$ cat config.mk
export PLATFORM = ihp-sg13g2
export DESIGN_NAME = kbd_scanner
export DESIGN_NICKNAME = d
export VERILOG_FILES = /design/src/rtl/kbd_pkg.sv /design/src/rtl/kbd_evt_fifo.sv /design/src/rtl/kbd_scanner.sv
export SDC_FILE = /design/constraint.sdc
export NUM_CORES = 1
export LEC_CHECK = 0
export BUFFER_PORTS_ARGS = -buffer_cell sg13g2_buf_4
export CORE_MARGIN = 35
export CORE_UTILIZATION = 65
export DETAILED_ROUTE_END_ITERATION = 10
export PLACE_DENSITY = 0.87
export SLEW_MARGIN = 20
export SYNTH_ARGS = -nofsm -noshare
export SYNTH_HDL_FRONTEND = slang
export SYNTH_SLANG_ARGS = --single-unit
$ cat constraint.sdc
create_clock -name clk -period 5 [get_ports clk]
set_clock_uncertainty 0.1 [all_clocks]
set_input_delay 0.75 -clock clk [delete_from_list [all_inputs] [get_ports clk]]
set_output_delay 0.75 -clock clk [all_outputs]
set_load 0.05 [all_outputs]
$ cat src/rtl/kbd_pkg.sv
// Shared constants, FSM state encoding and key indexing for the 5x6 key-matrix scanner.
// Combinational helpers only; no latency and no backpressure.
package kbd_pkg;

    localparam int NUM_ROWS = 5;
    localparam int NUM_COLS = 6;
    localparam int NUM_KEYS = 30;
    localparam int KEY_W    = 5;

    typedef enum logic [2:0] {
        ST_IDLE,
        ST_DRIVE,
        ST_SAMPLE,
        ST_UPDATE,
        ST_NEXT
    } scan_state_t;

    typedef struct packed {
        logic [KEY_W-1:0] code;
        logic             press;
    } evt_t;

    function automatic logic [KEY_W-1:0] key_index(input logic [2:0] row, input logic [2:0] col);
        return KEY_W'(int'(row) * NUM_COLS + int'(col));
    endfunction

endpackage

$ cat src/rtl/kbd_evt_fifo.sv
// Show-ahead FIFO for key events; a push shows at the head one cycle later.
// Backpressure: pop_rdy low holds the head, and a push into a full FIFO is kept only if a pop happens that cycle.
module kbd_evt_fifo #(
    parameter int DEPTH = 4,
    parameter int W     = 6
) (
    input  logic         clk,
    input  logic         rst,
    input  logic         push_vld,
    input  logic [W-1:0] push_dat,
    output logic         push_drop,
    output logic         pop_vld,
    input  logic         pop_rdy,
    output logic [W-1:0] pop_dat
);

    localparam int AW = $clog2(DEPTH);

    logic [W-1:0]  mem [DEPTH];
    logic [AW-1:0] wr_ptr;
    logic [AW-1:0] rd_ptr;
    logic [AW:0]   count;
    logic [AW:0]   count_nxt;
    logic          vld_q;
    logic          full;
    logic          pop;
    logic          push_ok;

    assign full      = (count == (AW+1)'(DEPTH));
    assign pop       = vld_q && pop_rdy;
    assign push_ok   = push_vld && (!full || pop);
    assign push_drop = push_vld && !push_ok;
    assign count_nxt = count + (AW+1)'(push_ok) - (AW+1)'(pop);

    always_ff @(posedge clk) begin
        if (rst) begin
            wr_ptr <= '0;
            rd_ptr <= '0;
            count  <= '0;
            vld_q  <= 1'b0;
            for (int i = 0; i < DEPTH; i++) begin
                mem[i] <= '0;
            end
        end else begin
            if (push_ok) begin
                mem[wr_ptr] <= push_dat;
                wr_ptr      <= wr_ptr + AW'(1);
            end
            if (pop) begin
                rd_ptr <= rd_ptr + AW'(1);
            end
            count <= count_nxt;
            vld_q <= (count_nxt != '0);
        end
    end

    assign pop_vld = vld_q;
    assign pop_dat = mem[rd_ptr];

endmodule

$ cat src/rtl/kbd_scanner.sv
// Row-scan sequencer with per-key debounce, publishing key levels and a press/release event queue.
// Row period SETTLE_CYCLES+8; an event shows one cycle after its UPDATE cycle; events are dropped (evt_ovf) when the queue is full and not popped.
module kbd_scanner
    import kbd_pkg::*;
#(
    parameter int SETTLE_CYCLES  = 64,
    parameter int DEBOUNCE_SCANS = 4,
    parameter int EVT_DEPTH      = 4
) (
    input  logic                clk,
    input  logic                rst,
    input  logic                scan_en,
    output logic [NUM_ROWS-1:0] KBD_row,
    input  logic [NUM_COLS-1:0] KBD_col,
    output logic [NUM_KEYS-1:0] key_state,
    output logic                evt_valid,
    input  logic                evt_ready,
    output logic [KEY_W-1:0]    evt_code,
    output logic                evt_press,
    output logic                evt_ovf
);

    localparam int SW = $clog2(SETTLE_CYCLES);

    scan_state_t         state;
    scan_state_t         state_nxt;
    logic [2:0]          row;
    logic [2:0]          row_nxt;
    logic [2:0]          col;
    logic [SW-1:0]       settle_cnt;
    logic [NUM_COLS-1:0] col_s1;
    logic [NUM_COLS-1:0] col_s2;
    logic [NUM_COLS-1:0] col_raw;
    logic [NUM_KEYS-1:0] key_q;
    logic [2:0]          cnt [NUM_KEYS];
    logic [NUM_ROWS-1:0] row_q;
    logic [NUM_ROWS-1:0] row_strobe_nxt;
    logic                ovf_q;

    logic [KEY_W-1:0]    cur_key;
    logic                cur_raw;
    logic                disagree;
    logic                flip;
    evt_t                push_evt;
    evt_t                head_evt;
    logic                push_drop;

    always_ff @(posedge clk) begin
        if (rst) begin
            state <= ST_IDLE;
        end else begin
            state <= state_nxt;
        end
    end

    always_comb begin
        state_nxt = state;
        case (state)
            ST_IDLE:   if (scan_en) state_nxt = ST_DRIVE;
            ST_DRIVE:  if (settle_cnt == SW'(SETTLE_CYCLES - 1)) state_nxt = ST_SAMPLE;
            ST_SAMPLE: state_nxt = ST_UPDATE;
            ST_UPDATE: if (col == 3'(NUM_COLS - 1)) state_nxt = ST_NEXT;
            ST_NEXT:   state_nxt = scan_en ? ST_DRIVE : ST_IDLE;
            default:   state_nxt = ST_IDLE;
        endcase
    end

    // Parking resets the row so a restart always begins a fresh scan at row 0.
    always_comb begin
        row_nxt = row;
        if (state == ST_NEXT) begin
            row_nxt = (!scan_en || row == 3'(NUM_ROWS - 1)) ? 3'd0 : row + 3'd1;
        end
        row_strobe_nxt = '1;
        if (state_nxt == ST_DRIVE || state_nxt == ST_SAMPLE) begin
            row_strobe_nxt = ~(NUM_ROWS'(1) << row_nxt);
        end
    end

    assign cur_key  = key_index(row, col);
    assign cur_raw  = col_raw[col];
    assign disagree = (state == ST_UPDATE) && (cur_raw != key_q[cur_key]);
    assign flip     = disagree && (cnt[cur_key] == 3'(DEBOUNCE_SCANS - 1));
    assign push_evt = '{code: cur_key, press: ~key_q[cur_key]};

    always_ff @(posedge clk) begin
        if (rst) begin
            row        <= '0;
            col        <= '0;
            settle_cnt <= '0;
            col_s1     <= '1;
            col_s2     <= '1;
            col_raw    <= '0;
            key_q      <= '0;
            row_q      <= '1;
            ovf_q      <= 1'b0;
            for (int k = 0; k < NUM_KEYS; k++) begin
                cnt[k] <= '0;
            end
        end else begin
            col_s1     <= KBD_col;
            col_s2     <= col_s1;
            row        <= row_nxt;
            row_q      <= row_strobe_nxt;
            settle_cnt <= (state == ST_DRIVE) ? settle_cnt + SW'(1) : '0;
            col        <= (state == ST_UPDATE) ? col + 3'd1 : 3'd0;
            if (state == ST_SAMPLE) begin
                col_raw <= ~col_s2;
            end
            if (disagree) begin
                if (flip) begin
                    key_q[cur_key] <= ~key_q[cur_key];
                    cnt[cur_key]   <= '0;
                end else begin
                    cnt[cur_key] <= cnt[cur_key] + 3'd1;
                end
            end else if (state == ST_UPDATE) begin
                cnt[cur_key] <= '0;
            end
            if (push_drop) begin
                ovf_q <= 1'b1;
            end
        end
    end

    kbd_evt_fifo #(
        .DEPTH (EVT_DEPTH),
        .W     ($bits(evt_t))
    ) u_evt_fifo (
        .clk       (clk),
        .rst       (rst),
        .push_vld  (flip),
        .push_dat  (push_evt),
        .push_drop (push_drop),
        .pop_vld   (evt_valid),
        .pop_rdy   (evt_ready),
        .pop_dat   (head_evt)
    );

    assign KBD_row   = row_q;
    assign key_state = key_q;
    assign evt_code  = head_evt.code;
    assign evt_press = head_evt.press;
    assign evt_ovf   = ovf_q;

endmodule

==> impl_metrics.tcl, run 1 <==
set metrics [dict create \
    place_congestion 0.5227 \
    crit_arrival_ns 3.83 \
    die_h_um 240.6 \
    cp_data_required_time_ns 5.12 \
    slowest_delay_ns 0.57 \
    worstSetupPathType "reg -> reg" \
    cts_resized 0 \
    fin_crit_sh 0.7418 \
    power.share.sequential 0.588 \
    grt_pass1_vias 8278 \
    rsz0062_at_grt "no" \
    tightest_slew_ns 0.6812 \
    grt_overflow_total 0 \
    clk_latency_ns 0.38 \
    antenna_found_initial 0 \
    root_buffer "buf_8" \
    muxShareOfSynthArea 0.1531 \
    cts_setup_buffers 0 \
    antenna_cells 0 \
    cts_hold_buf 0 \
    ant_nets 0 \
    setup_viol 0 \
    avgSynthCellArea_um2 19.03 \
    ios 53 \
    fin_crit_ns 3.709 \
    clock_sinks 199 \
    vias 8235 \
    cpMostUsedCell "buf_1" \
    netlist.area_leader.share 0.5155 \
    cp_cell_sequence "xnor2_1 > buf_1 > buf_1 > a21o_1 > and4_1 > xnor2_1 > nor3_1 > inv_2 > buf_1 > buf_1 > o21ai_1" \
    htreeDepth 5 \
    p_sw_mw 0.5414 \
    grt_start_max_net_pins 17 \
    crit_family "buffers and inverters" \
    power_frac_clock 0.392 \
    max_slew_margin 0.7283 \
    area_growth_pct 18.12 \
    worstSetupEndpointType "flop" \
    synth-simple-area-share 0.1891 \
    synth_compound_area_frac 0.07414 \
    numPortBuffers 52 \
    synth_commonest_cells "199 x dfrbpq_1, 93 x nand2_1, 84 x mux2_1, 83 x o21ai_1, 82 x nor2b_1" \
    cts_buffers 49 \
    drt_pass1_iterations 4 \
    vias_per_cell 6.364 \
    synthTopCellsByArea "dfrbpq_1 52%, mux2_1 8.1%, mux4_1 7.3%" \
    wl_per_cell_um 28.66 \
    dieArea_um2 57870 \
    power.total_mw 3.675 \
    drv_fanout 1 \
    path_clk_slew_ns 0.03 \
    drive_above_1_share 0.08655 \
    yosysUniqueCellTypes 37 \
    pwr-share-comb 0.020 \
    die_w_um 240.6 \
    synth_top_flop_cell "dfrbpq_1" \
    dpl.hpwl_mm 27.24 \
    crit_buf_inv 5 \
    preCtsSetupSlack_ns 1.464 \
    post-place-cells 1238 \
    leakagePower_nw 538.6 \
    cp_max_fo 8 \
    cts_tree "done" \
    layoutNonFillerInstCount 1294 \
    hold_viol_final 0 \
    internal-power_mw 3.133 \
    swShare 0.1473 \
    grt_util_all_layers 0.08430 \
    timing.final.ws_setup_ns 1.291 \
    nets 1299 \
    final_max_slew_viol_count 0 \
    status "complete, but fails checks" \
    synth_xor_xnor_area_share 0.01382 \
    coreArea_um2 28340 \
    hp-class "reg -> reg" \
    ys_warn_count 1 \
    start_kind "flop" \
    max_freq_mhz 269.6 \
    nWellTaps 0 \
    synth.yosys.seq_area_share 0.5155 \
    cts_buffer_depth 3 \
    start_util 0.6673 \
    violations "max-fanout violations" \
    synth_comb_area_leader "simple AND/OR/NAND/NOR gates" \
    drt_iter0_drc 554 \
    drc 0 \
    peakVddDrop_v 0.002893 \
    slowest_stage "xnor2_1" \
    grt_pass1_wl_mm 57.41 \
    synthCells 994 \
    num_rows 44 \
    synth_area_um2 18910 \
    wl_mm 37.09 \
    tns_ns 0 \
    ys_ff_latch 199 \
    power_density_nw_per_um2 164.5 \
    yosys.area.top_type "dfrbpq_1" \
    yosysMostFrequentCell "dfrbpq_1" \
    cap_violations 0 \
]
-- layout make-up --
class	count	area, um2
Clock buffer	49	1504
Clock inverter	7	38.10
Fill cell	1031	6002
Inverter	21	116.1
Multi-Input combinational cell	685	8136
Sequential cell	199	9749
Tie cell	199	1444
Timing Repair Buffer	134	1352
-- power by group through the flow --
stage / combinational [mW] / sequential (mW) / clock [mW]
2_1_floorplan: 0.0528 / 2.18 / 0
3_3_place_gp: 0.0683 / 2.18 / 0
3_5_place_dp: 0.0694 / 2.18 / 0
4_1_cts: 0.0704 / 2.16 / 1.45
5_1_grt: 0.0822 / 2.16 / 1.51
6_report: 0.0747 / 2.16 / 1.44
-- metrics by stage --
stage / utilization / area (um2) / hold slack [ns]
final: 0.7882 / 22340 / 0.1789
after global placement: 0.7338 / 20800 / 0.1708
after global routing: 0.7882 / 22340 / 0.1844
after detailed placement: 0.7338 / 20800 / 0.1693
after floorplan: - / 20350 / 0.1622
after CTS: 0.7882 / 22340 / 0.1806
-- placed cells by master, fill, tap and decap left out, types with 11 or more instances in the layout --
| cell | n |
|---|---|
| dfrbpq_1 | 199 |
| tiehi | 199 |
| nand2_1 | 93 |
| mux2_1 | 84 |
| o21ai_1 | 83 |
| nor2b_1 | 82 |
| buf_1 | 81 |
| nand3_1 | 77 |
| buf_4 | 52 |
| nor2_1 | 48 |
| mux4_1 | 36 |
| buf_8 | 33 |
| a21oi_1 | 31 |
| inv_1 | 27 |
| and2_1 | 21 |
| buf_16 | 16 |
| a22oi_1 | 14 |
| xnor2_1 | 14 |
| or2_1 | 14 |
| nand2b_1 | 12 |
| nor4_1 | 11 |
-- cell families after synthesis --
kind of cell / Yosys count
AND/OR/NAND/NOR: 403
flip-flops: 199
AO/OA/AOI/OAI: 144
multiplexers: 120
buffers and inverters: 109
XOR/XNOR: 18
other: 1
-- layer usage --
metal,GRT usage,wire (um)
Metal5,0,70
Metal4,0.002590,2006
Metal3,0.1279,15860
Metal2,0.2159,19150
-- flip-flops by register name, summed over array words and instances, names as in the netlist, 3 cells and up, named ones only --
signal / flops
col_s1: 6
key_state: 30
col_s2: 6
col_raw: 6
row: 3
settle_cnt: 6
KBD_row: 5
cnt: 96
col: 3
u_evt_fifo.count: 3
u_evt_fifo.mem: 24
state: 3
-- final timing paths --
path | from | end | slack, ns | cells past startpoint
setup / recovery | row[0] | cnt[7][0] | 1.29 | 11
setup reg to reg | row[0] | cnt[7][0] | 1.29 | 11
hold reg to reg | col_s1[5] | col_s2[5] | 0.18 | 1
hold / removal | col_s1[5] | col_s2[5] | 0.18 | 1
(Power assumes the default switching activity.)
==> run 2: changes to the inputs <==
Settings changed: ABC_AREA set to 1, CORE_UTILIZATION 65 to 61, PLACE_DENSITY 0.87 to 0.83.
Clock period 5 ns to 3.8 ns, I/O delays scaled along.
==> impl_metrics.tcl, run 2 <==
set metrics [dict create \
    power.total_mw 4.941 \
    synth_area_um2 18020 \
    drive_above_1_share 0.09383 \
    fin_area_um2 21650 \
    path_clk_slew_ns 0.03 \
    netlist.area_leader.share 0.5412 \
    clk_latency_ns 0.38 \
    final_core_util 0.7595 \
    violations "max-fanout violations" \
    fin_crit_sh 0.8664 \
    peakVddDrop_v 0.004632 \
    ios 53 \
    synth.yosys.seq_area_share 0.5412 \
    yosys.area.top_type "dfrbpq_1" \
    post-place-cells 1436 \
    rsz0062_at_grt "no" \
    timing.final.ws_setup_ns 0.5076 \
    whs_path_depth 1 \
    ant_nets 0 \
    hp-class "reg -> reg" \
    die_w_um 241.9 \
    post_dp_cell_area_um2 20100 \
    drt_pass1_iterations 5 \
    fin_crit_ns 3.292 \
    reg2reg_slack_ns 0.51 \
    cts_resized 0 \
    ys_warn_count 1 \
    setup_viol 0 \
    largest_register_ff_count 96 \
    cp_data_required_time_ns 3.92 \
    cp_max_fo 8 \
    tns_ns 0 \
    synth_top_flop_cell "dfrbpq_1" \
    antenna_cells 0 \
    dpl.hpwl_mm 28.89 \
    min-delay-start "settle_cnt[0]" \
    worstSetupEndpointType "flop" \
    drt_iter0_drc 680 \
    cap_violations 0 \
    max_freq_mhz 303.7 \
    start_kind "flop" \
    clock_sinks 199 \
    vias 9036 \
    synthCells 1177 \
    grt_pass1_vias 8853 \
    dieArea_um2 58490 \
    yosysUniqueCellTypes 29 \
    r2r_end "cnt[5][1]" \
    cts_tree "done" \
    cts_hold_buf 0 \
    root_buffer "buf_8" \
    nets 1497 \
    grt_overflow_total 0 \
    status "complete, but fails checks" \
    place_congestion 0.5294 \
    start_util 0.6321 \
    wl_mm 37.75 \
    cts_setup_buffers 0 \
    die_h_um 241.9 \
    num-fill-cells 1234 \
    cts_buffers 49 \
    antenna_found_initial 0 \
    htreeDepth 5 \
    yosysMostFrequentCell "nand2_1" \
    synth_commonest_cells "246 x nand2_1, 199 x dfrbpq_1, 120 x o21ai_1, 102 x nor2_1, 81 x nand3_1" \
    final_max_slew_viol_count 0 \
    cts_buffer_depth 3 \
    layoutNonFillerInstCount 1492 \
    num_rows 44 \
    final_cell_mix "246 x nand2_1, 199 x dfrbpq_1, 199 x tiehi, 120 x o21ai_1, 102 x nor2_1" \
    wl_metal4_mm 2.439 \
    worst_r2r_path_depth 20 \
    hold_ws_ns 0.1657 \
    drc 0 \
    max_slew_margin 0.8308 \
    ys_ff_latch 199 \
    tightest_slew_ns 0.4243 \
    preCtsSetupSlack_ns 0.6639 \
    vias_per_cell 6.056 \
    avgSynthCellArea_um2 15.31 \
    crit_end "cnt[5][1]" \
    power_density_nw_per_um2 228.3 \
    final_common_cell "nand2_1" \
    numPortBuffers 52 \
    r2r_start "row[0]" \
    wl_per_cell_um 25.30 \
    largest_register "cnt" \
    worstSetupPathType "reg -> reg" \
    drv_fanout 1 \
    hold_viol_final 0 \
    grt_util_all_layers 0.08503 \
    startpoint "row[0]" \
    grt_pass1_wl_mm 59.13 \
    grt_start_max_net_pins 17 \
    wl_metal2_mm 19.63 \
    nWellTaps 0 \
    dr_wl_metal3_mm 15.58 \
    crit_arrival_ns 3.41 \
    synthTopCellsByArea "dfrbpq_1 54%, nand2_1 9.9%, o21ai_1 6.0%" \
    area_growth_pct 20.15 \
    coreArea_um2 28500 \
    leakagePower_nw 558.5 \
]
==> run 2: cell types whose count changed after synthesis, moves of 44 or more <==
| cell | change |
|---|---|
| nor2_1 | +54 |
| nor3_1 | +44 |
| inv_1 | +57 |
| nand2_1 | +153 |
| a22oi_1 | +54 |
| nor2b_1 | -64 |
| mux2_1 | -84 |
==> run 2: layout make-up <==
type	count	area, um2	share of cell area
flip-flops and latches	199	9749	0.4504
multi-input cells	822	7100	0.3280
clock buffers	49	1504	0.06949
tie cells	199	1444	0.06672
repair buffers	128	1308	0.06044
clock inverters	7	38.10	0.001760
inverters	88	502.6	0.02322
==> run 2: logic make-up (layout without fill, tap and decap cells) <==
family	after synthesis	after routing	synth area share
AND/OR/NAND/NOR	560	560	0.2532
AO/OA/AOI/OAI	256	256	0.1359
flip-flops	199	199	0.5412
buffers and inverters	155	272	0.06437
XOR/XNOR	6	6	0.004835
other	1	199	0.0004029
==> run 2: where the power goes <==
| group | internal [mW] | total, mW | switching (mW) |
|---|---|---|---|
| clock network | 1.26 | 1.89 | 0.636 |
| registers | 2.86 | 2.88 | 0.0151 |
| logic | 0.0521 | 0.173 | 0.120 |
| total | 4.17 | 4.94 | 0.771 |
==> run 2: worst min-delay path by stage <==
stage                     to
4_1_cts            col_s2[1]
5_1_grt            col_s2[1]
2_1_floorplan  settle_cnt[0]
3_5_place_dp   settle_cnt[0]
6_report       settle_cnt[0]
3_3_place_gp   settle_cnt[0]
==> run 2: critical path: stages (launching register included) <==
cell and delay, ns:
dfrbpq_1 0.24, xnor2_1 0.17, nor2_1 0.10, a21oi_2 0.12, nor2b_1 0.07, nor2b_2 0.17, nand2_2 0.18, buf_1 0.17
nor2b_2 0.10, buf_1 0.18, nand3_1 0.16, nor2b_1 0.11, nand3_1 0.15, nand2_1 0.08, nand2_1 0.07, nand2_1 0.11
nor2_1 0.13, o21ai_1 0.19, buf_1 0.17, buf_1 0.20, o21ai_1 0.15
==> run 2: metal layers <==
layer	up-vias	global-route usage	share of wire
Metal5	-	0.00005916	0.0025
Metal4	9	0.002057	0.065
Metal3	400	0.1261	0.41
Metal2	4092	0.2220	0.52
Metal1	4535	-	-
==> run 3: changes to the inputs <==
Settings changed: REMOVE_ABC_BUFFERS set to 1.
==> impl_metrics.tcl, run 3 (same netlist as run 2, synthesis figures left out) <==
set metrics [dict create \
    grt_start_max_net_pins 17 \
    wl_per_cell_um 25.20 \
    die_h_um 241.9 \
    cts_setup_buffers 0 \
    cts_hold_buf 0 \
    start_util 0.6321 \
    path_clk_slew_ns 0.03 \
    drt_pass1_iterations 5 \
    wl_mm 37.63 \
    drc 0 \
    coreArea_um2 28500 \
    final_max_slew_viol_count 0 \
    antenna_cells 0 \
    cap_violations 0 \
    grt_pass1_vias 8804 \
    rsz0062_at_grt "no" \
    largest_register_ff_count 96 \
    final_cell_mix "246 x nand2_1, 199 x dfrbpq_1, 199 x tiehi, 120 x o21ai_1, 102 x nor2_1" \
    cts_resized 0 \
    drv_fanout 1 \
    leakagePower_nw 546.2 \
    drive_above_1_share 0.09310 \
    area_growth_pct 20.18 \
    power.total_mw 4.945 \
    worstSetupEndpointType "flop" \
    max_slew_margin 0.8311 \
    fin_crit_sh 0.8625 \
    cp_max_fo 8 \
    violations "max-fanout violations" \
    cpMostUsedCell "nand2_1" \
    nWellTaps 0 \
    root_buffer "buf_8" \
    hp-class "reg -> reg" \
    r2r_start "row[0]" \
    place_congestion 0.4944 \
    fin_crit_ns 3.277 \
    grt_pass1_wl_mm 58.46 \
    antenna_found_initial 0 \
    grt_overflow_total 0 \
    ios 53 \
    max_freq_mhz 305.1 \
    setup_viol 0 \
    drt_iter0_drc 516 \
    largest_register "cnt" \
    slowest_stage "buf_1" \
    power_density_nw_per_um2 228.4 \
    cp_data_required_time_ns 3.94 \
    dpl.hpwl_mm 28.39 \
    cts_buffer_depth 3 \
    min-delay-start "col_s1[3]" \
    slowest_delay_ns 0.25 \
    numPortBuffers 52 \
    cp_cell_sequence "inv_1 > nand2_1 > nand2_1 > nor2_1 > buf_1 > buf_1 > a22oi_1 > nand2_1 > nand3_1 > nor2b_1 > nand3_1 > nand2_1 > nand2_1 > nand2_1 > nor2_1 > o21ai_1 > buf_1 > buf_1 > buf_1 > o21ai_1" \
    vias 9018 \
    dieArea_um2 58490 \
    grt_util_all_layers 0.08467 \
    startpoint "row[0]" \
    clk_latency_ns 0.38 \
    final_common_cell "nand2_1" \
    peakVddDrop_v 0.004687 \
    clock_sinks 199 \
    tightest_slew_ns 0.4235 \
    vias_per_cell 6.040 \
    status "complete, but fails checks" \
    tns_ns 0 \
    start_kind "flop" \
    nets 1498 \
    die_w_um 241.9 \
    num_rows 44 \
    worstSetupPathType "reg -> reg" \
    ant_nets 0 \
    hold_viol_final 0 \
    cts_tree "done" \
    htreeDepth 5 \
    cts_buffers 49 \
    crit_arrival_ns 3.42 \
]
-- run 3: cell type report --
class	instances	area [um2]
clock buffers	49	1504
flip-flops and latches	199	9749
inverters	88	502.6
repair buffers	129	1314
clock inverters	7	38.10
fillers	1293	6849
tie cells	199	1444
multi-input cells	822	7100
-- run 3: routing by layer --
metal   track usage  up-vias  wire length (um)
Metal5            0        -                25
Metal4     0.006906        2              2754
Metal3       0.1264      421             15460
Metal2       0.2151     4057             19390
Metal1            -     4538                 -
-- run 3: power by group --
group          internal, mW  switching, mW
sequential             2.86         0.0146
clock                  1.26          0.638
combinational        0.0521          0.122
-- run 3: final timing paths --
path                endpoint  slack (ns)  depth (start not counted)
setup reg to reg  cnt[18][1]        0.52                         20
hold reg to reg    col_s2[3]        0.16                          1
setup / recovery  cnt[18][1]        0.52                         20
hold / removal     col_s2[3]        0.16                          1
-- run 3: metrics by stage --
stage	hold slack, ns	util	instances	worst slack (ns)	area, um2
after floorplan	0.1456	-	1308	0.7921	18800
after global placement	0.1558	0.7056	1437	0.6481	20110
after detailed placement	0.1586	0.7056	1437	0.5840	20110
after CTS	0.1662	0.7597	1493	0.5826	21650
after global routing	0.1682	0.7597	1493	0.2007	21650
final	0.1629	0.7597	1493	0.5225	21650
-- run 3: critical path, delay by kind of cell (launching register included) --
kind,cells,cell delay [ns]
buffers and inverters,6,1.10
AO/OA/AOI/OAI,3,0.44
flip-flops,1,0.24
AND/OR/NAND/NOR,11,1.27
